`config.mk`:
```
export PLATFORM = asap7
export DESIGN_NAME = serial_frame_transmitter
export DESIGN_NICKNAME = d
export VERILOG_FILES = /design/src/rtl/serial_pkg.sv /design/src/rtl/piso_shift_reg.sv /design/src/rtl/serial_frame_transmitter.sv
export SDC_FILE = /design/constraint.sdc
export NUM_CORES = 1
export LEC_CHECK = 0
export BUFFER_PORTS_ARGS = -buffer_cell BUFx2_ASAP7_75t_R
export CAP_MARGIN = 40
export CORE_ASPECT_RATIO = 2
export CORE_MARGIN = 1
export CORE_UTILIZATION = 25
export CORNER = TC
export DETAILED_ROUTE_END_ITERATION = 16
export GPL_ROUTABILITY_DRIVEN = 0
export PLACE_DENSITY_LB_ADDON = 0.08
export SLEW_MARGIN = 10
export SYNTH_ARGS = -nofsm -noshare
export SYNTH_HDL_FRONTEND = slang
export SYNTH_SLANG_ARGS = --single-unit
```
`constraint.sdc`:
```
# times in ps, capacitances in fF
create_clock -name clk -period 240 [get_ports clk]
set_clock_uncertainty 15 [all_clocks]
set_input_delay 12 -clock clk [delete_from_list [all_inputs] [get_ports clk]]
set_output_delay 12 -clock clk [all_outputs]
set_load 2 [all_outputs]
```
`src/rtl/serial_pkg.sv`:
```
// Shared definitions for the serial frame transmitter: FSM encodings and default frame width.
package serial_pkg;

    localparam int DATA_W_DEF = 8;

    typedef enum logic {
        IDLE  = 1'b0,
        SHIFT = 1'b1
    } state_t;

endpackage

```
`src/rtl/piso_shift_reg.sv`:
```
// Parallel-in serial-out shift register; the MSB of the register is the serial output.
module piso_shift_reg
    import serial_pkg::*;
#(
    parameter int DATA_W = DATA_W_DEF
) (
    input  logic              clk,
    input  logic              rst,
    input  logic              load,
    input  logic              shift,
    input  logic              clr,
    input  logic [DATA_W-1:0] din,
    output logic              sout
);

    logic [DATA_W-1:0] sr_r;

    // Load has priority so a back-to-back frame replaces the tail of the old one.
    always_ff @(posedge clk) begin
        if (!rst) begin
            sr_r <= {DATA_W{1'b0}};
        end else if (load) begin
            sr_r <= din;
        end else if (clr) begin
            sr_r <= {DATA_W{1'b0}};
        end else if (shift) begin
            sr_r <= {sr_r[DATA_W-2:0], 1'b0};
        end else begin
            sr_r <= sr_r;
        end
    end

    assign sout = sr_r[DATA_W-1];

endmodule

```
`src/rtl/serial_frame_transmitter.sv`:
```
// Serialises a DATA_W-bit word MSB first with framing, busy and end-of-frame strobes.
module serial_frame_transmitter
    import serial_pkg::*;
#(
    parameter int DATA_W = DATA_W_DEF
) (
    input  logic              clk,
    input  logic              rst,
    input  logic [DATA_W-1:0] din,
    input  logic              din_valid,
    output logic              din_ready,
    output logic              sout,
    output logic              sframe,
    output logic              busy,
    output logic              done
);

    localparam int CNT_W = (DATA_W > 1) ? $clog2(DATA_W) : 1;
    localparam logic [CNT_W-1:0] LAST_C   = CNT_W'(DATA_W - 1);
    localparam logic [CNT_W-1:0] PENULT_C = CNT_W'(DATA_W - 2);

    state_t           state_r;
    logic [CNT_W-1:0] cnt_r;
    logic             sframe_r;
    logic             busy_r;
    logic             done_r;
    logic             last_s;
    logic             accept_s;
    logic             shift_s;
    logic             clr_s;

    // The last-bit cycle is the only SHIFT cycle that can take a new word.
    assign last_s    = (state_r == SHIFT) && (cnt_r == LAST_C);
    assign din_ready = (state_r == IDLE) || last_s;
    assign accept_s  = din_valid && din_ready;
    assign shift_s   = (state_r == SHIFT) && !last_s;
    assign clr_s     = last_s && !accept_s;

    // FSM, bit counter and registered framing outputs.
    always_ff @(posedge clk) begin
        if (!rst) begin
            state_r  <= IDLE;
            cnt_r    <= {CNT_W{1'b0}};
            sframe_r <= 1'b0;
            busy_r   <= 1'b0;
            done_r   <= 1'b0;
        end else begin
            case (state_r)
                IDLE: begin
                    cnt_r  <= {CNT_W{1'b0}};
                    done_r <= 1'b0;
                    if (accept_s) begin
                        state_r  <= SHIFT;
                        sframe_r <= 1'b1;
                        busy_r   <= 1'b1;
                    end else begin
                        state_r  <= IDLE;
                        sframe_r <= 1'b0;
                        busy_r   <= 1'b0;
                    end
                end
                SHIFT: begin
                    if (last_s) begin
                        cnt_r  <= {CNT_W{1'b0}};
                        done_r <= 1'b0;
                        if (accept_s) begin
                            state_r  <= SHIFT;
                            sframe_r <= 1'b1;
                            busy_r   <= 1'b1;
                        end else begin
                            state_r  <= IDLE;
                            sframe_r <= 1'b0;
                            busy_r   <= 1'b0;
                        end
                    end else begin
                        state_r  <= SHIFT;
                        cnt_r    <= cnt_r + {{(CNT_W-1){1'b0}}, 1'b1};
                        sframe_r <= 1'b1;
                        busy_r   <= 1'b1;
                        done_r   <= (cnt_r == PENULT_C);
                    end
                end
                default: begin
                    state_r  <= IDLE;
                    cnt_r    <= {CNT_W{1'b0}};
                    sframe_r <= 1'b0;
                    busy_r   <= 1'b0;
                    done_r   <= 1'b0;
                end
            endcase
        end
    end

    piso_shift_reg #(
        .DATA_W (DATA_W)
    ) u_piso (
        .clk   (clk),
        .rst   (rst),
        .load  (accept_s),
        .shift (shift_s),
        .clr   (clr_s),
        .din   (din),
        .sout  (sout)
    );

    assign sframe = sframe_r;
    assign busy   = busy_r;
    assign done   = done_r;

endmodule

```
# Yosys cells after proc, flatten, opt, wreduce, memory -nomap -nowiden

Cells that the tools add are included.
Widths: inputs -> output; s select.

Bits in registers: 13
Input port bits: 11
Output and inout bits: 5

Add/subtract/negate cells: 1
Equal/unequal tests: 2
Muxes and demuxes: 10
Bitwise logic cells: 1
Reductions and logical operators: 8

Operators by type and width:

| operator            | number |
|---|---|
| $mux 8              | 3 |
| $eq 3x3->1 const B  | 2 |
| $pmux 3 s2          | 1 |
| $logic_and 1x1->1   | 4 |
| $pmux 1 s2          | 2 |
| $add 3x1->3 const B | 1 |
| $mux 1              | 3 |
| $mux 3              | 1 |
| $reduce_bool 3->1   | 1 |
| $logic_not 1->1     | 2 |
| $logic_or 1x1->1    | 1 |
| $not 1->1           | 1 |

# Depth between registers and ports, before layout

Gate-level depths: netlist of run 1.

Depth in word-level cells: 8
Gate-level depth with buffers: 5

# Hierarchy

A second synthesis of run 1 with hierarchy kept.

Cells, all modules: 70
Area total of the unflattened synthesis: 10.498 um2

By module, submodules not included:

| module                   | instances | cells each | area an instance (um2) |
|---|---|---|---|
| piso_shift_reg           | 1         | 46         | 7.159 |
| serial_frame_transmitter | 1         | 24         | 3.339 |

# Least setup slack after synthesis of run 1

OpenSTA, ideal clock, no wires.

Path kind: register to register
Start point: register cnt_r[1]
End point: register u_piso.sr_r[7]
Setup time: 6.8 ps
Arrival time: 175.0 ps
Setup slack: 43.2 ps
Cell stages (with the launch flop): 4
Period minus slack after synthesis: 196.8 ps
Cells stage by stage: DFFHQNx1 > NOR3x1 > OA211x2 > OA211x2

Longest elaborated chain between the ends: 8
Elaborated cells on any way between the ends: 11
Those cells by class: eq/ne (1); mux (2); reduce/logical (8)

Ends and longest elaborated chain:

| what                   | RTL line                       | source |
|---|---|---|
| from (decl)            | serial_frame_transmitter.sv:23 | `logic [CNT_W-1:0] cnt_r;` |
| from (signal assigned) | serial_frame_transmitter.sv:43 | `cnt_r <= {CNT_W{1'b0}};` |
| from (signal assigned) | serial_frame_transmitter.sv:50 | `cnt_r <= {CNT_W{1'b0}};` |
| from (signal assigned) | serial_frame_transmitter.sv:64 | `cnt_r <= {CNT_W{1'b0}};` |
| $eq 3x3->1 (*)         | serial_frame_transmitter.sv:33 | `assign last_s = (state_r == SHIFT) && (cnt_r == LAST_C);` |
| $logic_and 1x1->1 (*)  | serial_frame_transmitter.sv:33 |  |
| $logic_or 1x1->1       | serial_frame_transmitter.sv:34 | `assign din_ready = (state_r == IDLE) \|\| last_s;` |
| $logic_and 1x1->1      | serial_frame_transmitter.sv:35 | `assign accept_s = din_valid && din_ready;` |
| $logic_not 1->1        | serial_frame_transmitter.sv:37 | `assign clr_s = last_s && !accept_s;` |
| $logic_and 1x1->1      | serial_frame_transmitter.sv:37 |  |
| $mux 8                 | piso_shift_reg.sv:24           | `end else if (clr) begin` |
| $mux 8                 | piso_shift_reg.sv:22           | `end else if (load) begin` |
| to (signal assigned)   | piso_shift_reg.sv:21           | `sr_r <= {DATA_W{1'b0}};` |
| to (signal assigned)   | piso_shift_reg.sv:23           | `sr_r <= din;` |
| to (signal assigned)   | piso_shift_reg.sv:25           | `sr_r <= {DATA_W{1'b0}};` |
| to (decl)              | piso_shift_reg.sv:16           | `logic [DATA_W-1:0] sr_r;` |

Every way passes the cells marked *; elsewhere a longest branch is shown, timed or not.
A chain may end at the register's enable or synchronous reset.

# Worst setup path after layout of run 1

Start point: register cnt_r[1]
End point: output din_ready

Longest elaborated chain between the ends: 3

Ends and longest elaborated chain:

| what              | RTL line                       | source |
|---|---|---|
| $eq 3x3->1        | serial_frame_transmitter.sv:33 |  |
| $logic_and 1x1->1 | serial_frame_transmitter.sv:33 |  |
| $logic_or 1x1->1  | serial_frame_transmitter.sv:34 |  |
| to (decl)         | serial_frame_transmitter.sv:11 | `output logic din_ready,` |

No other way between the ends.

==> summary.txt, run 1 <==
Finish
  – Fin cells: 162
  – Share of layout cells above drive strength 1: between 40 and 50%
  – Final net count: 110
  – N_diodes: 0
  – # fillers: 213
  – Syn-to-layout area delta: 32.12%

STA
  – Fin crit share: 96.78%
  – Final setup violation count: 0
  – Final Critical Period: 232.3 ps
  – Worst slew pin tran: 58.28 ps
  – Post-route setup slack: between 7 and 8 ps
  – Final Slew Violations: 0
  – Max transition margin: 81.79%
  – Number of failing hold endpoints at the final stage: 0
  – Setup TNS: 0 ps
  – Highest Clock Rate: 4305 MHz
  – RSZ-0062 raised after global routing: no

Synthesis
  – Mapped Nets: 90
  – Synth Flop Type: DFFHQNx1
  – Cell count after synthesis: 79
  – Top cell type by total area after synthesis: DFFHQNx1
  – Synthesized area per cell: 0.1270 um2
  – Yosys top cell area share: a little under two fifths
  – Seq/Total Area, Yosys: 37.79%
  – Yosys warns: 1
  – Asr flop ratio synth: 0%
  – Yosys reg bits: 13
  – Synth area leaders: DFFHQNx1 (38%), OA211x2 (15%), AO22x1 (6.5%)
  – Commonest cells in the netlist: DFFHQNx1 (13), INVx1 (13), OA211x2 (13)
  – Synth Cell Area: 10.03 um2
  – Synth cell types: 18

Route
  – DRC viols: 0
  – Vias per cell: 4.858
  – Initial DRC count: 18
  – WL/cell: 1.321 um
  – M4 wire length: about 20 um
  – Final WL: 214 um
  – ANT nets after route: 0
  – DRT M2 WL: roughly 80 um
  – Pre-antenna DRT Iters: 2
  – M3 wire length: 105 um
  – DR vias: between 700 and 800

Clock tree
  – Later-pin clock latency in the skew report: about 42 ps
  – TritonCTS clock tree: built
  – Clock-pin slew on the worst setup and hold paths: 26 ps
  – CTS Buf Count: 3
  – H-tree depth: 1
  – Sink Count: 13
  – Max clock buf depth: 2
  – Root buffer cell: BUFx2

Floorplan
  – Die area: 71.00 um2
  – Starting density of the core: 26.22%
  – IO Count: 16
  – Die Ht: between 10 and 15 um
  – FP Rows: 32
  – Core Region: 38.26 um2
  – Die X: about 6.5 um

Critical path
  – Crit path max fanout: 9
  – Worst Setup Start Kind: flop
  – CP startpoint: cnt_r[1]
  – Critical path endpoint category: output pin
  – Reg2reg start: cnt_r[1]
  – WS Path Type: reg -> out
  – Req. time, crit path: about 210 ps
  – Critical Path AT: about 210 ps

GRT
  – GRT Overall Usage: 3.971%
  – GRT Residual Overflow: 0
  – Vias in the first global route: around 730
  – Largest net degree at the start of global routing: 25
  – First-pass GRT wire length: 353 um

Job
  – Max Cap Violations: 0

Pwr
  – PwrDens: a little over 10000 nW/um2
  – LEAKAGE: 10.11 nW
  – Peak VDD IR: 2.182 mV

Placed design
  – Place WS: 29.85 ps
  – Post-DP HPWL: 148.7 um
  – IO Port Bufs: 15
  – Placed Cells: 153

Outcome
  – Status: finished, final reports clean

Hold path
  – Hold WC Path Type: in -> reg
  – Hold wc startpoint: rst
-- through the flow --
stage / hold WS [ps] / instance area [um2] / power [mW] / util [%]
finish: 5.308 / 13.25 / 0.1366 / 34.64
CTS: 5.640 / 13.25 / 0.1371 / 34.64
floorplan: 2.370 / 10.03 / 0.09461 / -
detailed placement: 38.20 / 12.55 / 0.09932 / 32.81
global placement: 38.27 / 12.55 / 0.09951 / 32.81
global route: 6.240 / 13.25 / 0.1405 / 34.64
-- path summary, 6_finish.rpt --
| path | slack, ps | to | depth (start not counted) |
|---|---|---|---|
| max reg2reg | 31 | u_piso.sr_r[3] | 4 |
| min | 5 | u_piso.sr_r[5] | 3 |
| min reg2reg | 64 | done | 3 |
| max | 8 | din_ready | 4 |
-- cell usage in the layout, fill, tap and decap left out, types with 2 or more instances in the layout --
master / count
BUFx2: 21
INVx1: 13
OA211x2: 13
DFFHQNx1: 13
NOR2x1: 7
AO22x1: 5
OR3x1: 5
AND3x1: 4
OA21x2: 4
BUFx3: 3
AO32x1: 2
-- per-layer routing --
layer	up-vias	track usage, %	part of all wire [%]
M3	46	7.332	49
M6	0	0	0
M1	314	-	-
M7	-	0	0
M4	10	1.487	9.3
M5	0	2.112	3.7
M2	417	8.605	37
-- registers in the layout (all words and copies together), names as in the netlist --
name,cells
done,1
u_piso.sr_r,8
busy,1
cnt_r,3
-- kinds of logic (layout without fill, tap and decap cells) --
logic type      after synthesis  after routing  share of synthesized area (%)
flops                        13             13                          37.79
compound gates               25             25                          29.22
xor+xnor                      1              1                          1.599
buf+inv                      20             39                          12.94
simple gates                 20             20                          18.46
-- report_power, final --
part           switching [mW]  internal [mW]  leakage, nW
combinational          0.0127         0.0147         6.93
clock                  0.0221         0.0169        0.273
sequential            0.00220         0.0679         2.91
-- cell type report --
type | instances | area [um2] | area share (%)
inverter | 14 | 0.7144 | 5.391
timing repair buffer | 21 | 1.648 | 12.43
clock buffer | 4 | 0.2916 | 2.200
tap | 64 | 1.866 | 14.08
multi-input combinational | 46 | 4.943 | 37.29
sequential | 13 | 3.791 | 28.60
-- timing repair --
| item | in CTS | in global routing |
|---|---|---|
| endpoints found under the setup margin | 1 | 0 |
| gates resized for setup | 0 | 0 |
| hold buffers | 2 | 0 |
| endpoints found under the hold margin | 7 | 0 |
| setup buffers | 3 | 0 |
-- worst max-delay path, cell delays in order (launching register included) --
cell and delay (ps):
DFFHQNx1 58, OR3x2 50, AND2x2 27, INVx1 8, BUFx2 20
Power figures use the tool's default switching activity.
==> run 2: changes to the inputs <==
- MAX_ROUTING_LAYER: unset -> M5
==> summary.txt, run 2 (same netlist as run 1, synthesis figures left out) <==
Finish
  – Multi-input logic area: 4.943 um2
  – Register area: 3.791 um2
  – Max reg flops: 8
  – Reg with most FFs: u_piso.sr_r
  – Most common cell after layout, fill and taps aside: BUFx2
  – Fin cells: roughly 160
  – Share of layout cells above drive strength 1: 46.94%
  – N_diodes: 0
  – Final Util: between 30% and 40%
  – Most frequent cells in the layout: BUFx2 (21), INVx1 (13), OA211x2 (13), DFFHQNx1 (13), NOR2x1 (7)
  – # fillers: 216
  – Final net count: 110
  – Syn-to-layout area delta: 32.12%
  – Largest regs: u_piso.sr_r (8), cnt_r (3)

Floorplan
  – Die Ht: 10.96 um
  – Die area: 71.00 um2
  – IO Count: 16
  – FP Rows: 32
  – Core Region: 38.26 um2
  – Die X: 6.479 um
  – Starting density of the core: a little over a quarter

Route
  – DRC viols: 0
  – M3 wire length: 103 um
  – Vias per cell: 4.673
  – Initial DRC count: 4
  – ANT nets after route: 0
  – DR vias: 757
  – M4 wire length: 13 um
  – Final WL: 206 um
  – WL/cell: 1.272 um
  – DRT M2 WL: 80 um
  – Pre-antenna DRT Iters: 2

STA
  – Final setup violation count: 0
  – Worst slew pin tran: 55.79 ps
  – Number of failing hold endpoints at the final stage: 0
  – Fin crit share: 96.02%
  – Final Slew Violations: 0
  – Setup TNS: 0 ps
  – Max transition margin: ~83%
  – Final Critical Period: between 200 and 250 ps
  – RSZ-0062 raised after global routing: no
  – Highest Clock Rate: 4339 MHz

GRT
  – M2 usage: under 10%
  – First-pass GRT wire length: approximately 350 um
  – GRT Overall Usage: under 10%
  – Vias in the first global route: between 700 and 800
  – GR Layer Usage M4: under 10%
  – Largest net degree at the start of global routing: 25
  – M3 Track Usage GR: 7.801%
  – GRT busiest layer: M2
  – GRT Residual Overflow: 0

Critical path
  – CP max stage delay: around 57 ps
  – Cells along the critical path: OR3x2, AND2x2, INVx1, BUFx2
  – CP top delay family: simple AND/OR/NAND/NOR gates
  – Critical Path AT: about 200 ps
  – Crit path max fanout: 9
  – CP max-delay cell: DFFHQNx1
  – Critical path endpoint category: output pin
  – Worst path bufs/invs: 2
  – Worst Setup Start Kind: flop
  – WS Path Type: reg -> out
  – Req. time, crit path: 213 ps

Clock tree
  – Later-pin clock latency in the skew report: approximately 42 ps
  – TritonCTS clock tree: built
  – H-tree depth: 1
  – Max clock buf depth: 2
  – Post_cts resized: 0
  – Root buffer cell: BUFx2
  – Sink Count: 13
  – CTS Buf Count: 3
  – Clock-pin slew on the worst setup and hold paths: 25 ps

Outcome
  – Status: finished, final reports clean

Pwr
  – Combinational Power Share: 20.1%
  – Clock network fraction of total power: between 20% and 30%
  – Sequential power share: 51.6%
  – Sw frac: 26.78%
  – Peak VDD IR: 2.310 mV
  – LEAKAGE: 10.11 nW
  – Overall Power: 0.1360 mW
  – PwrDens: 10260 nW/um2
  – Switching Power: 0.03642 mW
  – P_int: 0.09956 mW

Placed design
  – IO Port Bufs: 15
  – Post-DP HPWL: around 150 um
  – Placed Cells: about 150

Hold path
  – Hold WC Path Type: in -> reg

Job
  – Max Cap Violations: 0
run 2: power by group through the flow:
| stage | clock network, mW | logic (mW) | registers (mW) |
|---|---|---|---|
| floorplan | 0 | 0.0216 | 0.0730 |
| global placement | 0 | 0.0263 | 0.0732 |
| detailed placement | 0 | 0.0260 | 0.0733 |
| CTS | 0.0396 | 0.0276 | 0.0701 |
| global route | 0.0417 | 0.0290 | 0.0703 |
| finish | 0.0385 | 0.0273 | 0.0701 |
run 2: repair_timing:
action	in CTS	in global routing
endpoints found under the setup margin	1	0
endpoints found under the hold margin	7	0
hold buffers	2	0
setup buffers	3	0
run 2: worst paths after layout:
path	from	end	slack, ps	cells past startpoint
worst max-delay path	cnt_r[1]	din_ready	10	4
worst min-delay path	rst	cnt_r[2]	5	3
worst max register to register	cnt_r[1]	u_piso.sr_r[4]	32	4
worst min register to register	cnt_r[2]	done	67	3
run 2: cell type report:
cell class / count / share of cell area, %
clock buffer: 4 / 2.200
inverter: 14 / 5.391
multi-input combinational: 46 / 37.29
sequential: 13 / 28.60
tap: 64 / 14.08
timing repair buffer: 21 / 12.43
run 2: per-layer routing:
| metal | part of all wire, % | vias to the layer above |
|---|---|---|
| M1 | - | 314 |
| M2 | 39 | 398 |
| M3 | 50 | 34 |
| M4 | 6.3 | 11 |
| M5 | 3.9 | 0 |
| M6 | 0 | 0 |
| M7 | 0 | - |
run 2: stage by stage:
step                      area [um2]  hold WS [ps]  worst slack (ps)
after floorplan                10.03         2.370             43.21
after global placement         12.55         38.30             31.75
after detailed placement       12.55         37.36             30.41
after CTS                      13.25         4.731             7.688
after global routing           13.25         4.992            0.9943
final                          13.25         4.555             9.549
run 2: tightest hold or removal path: stages:
cell and delay (ps):
BUFx2 15, BUFx2 29, AND4x1 21
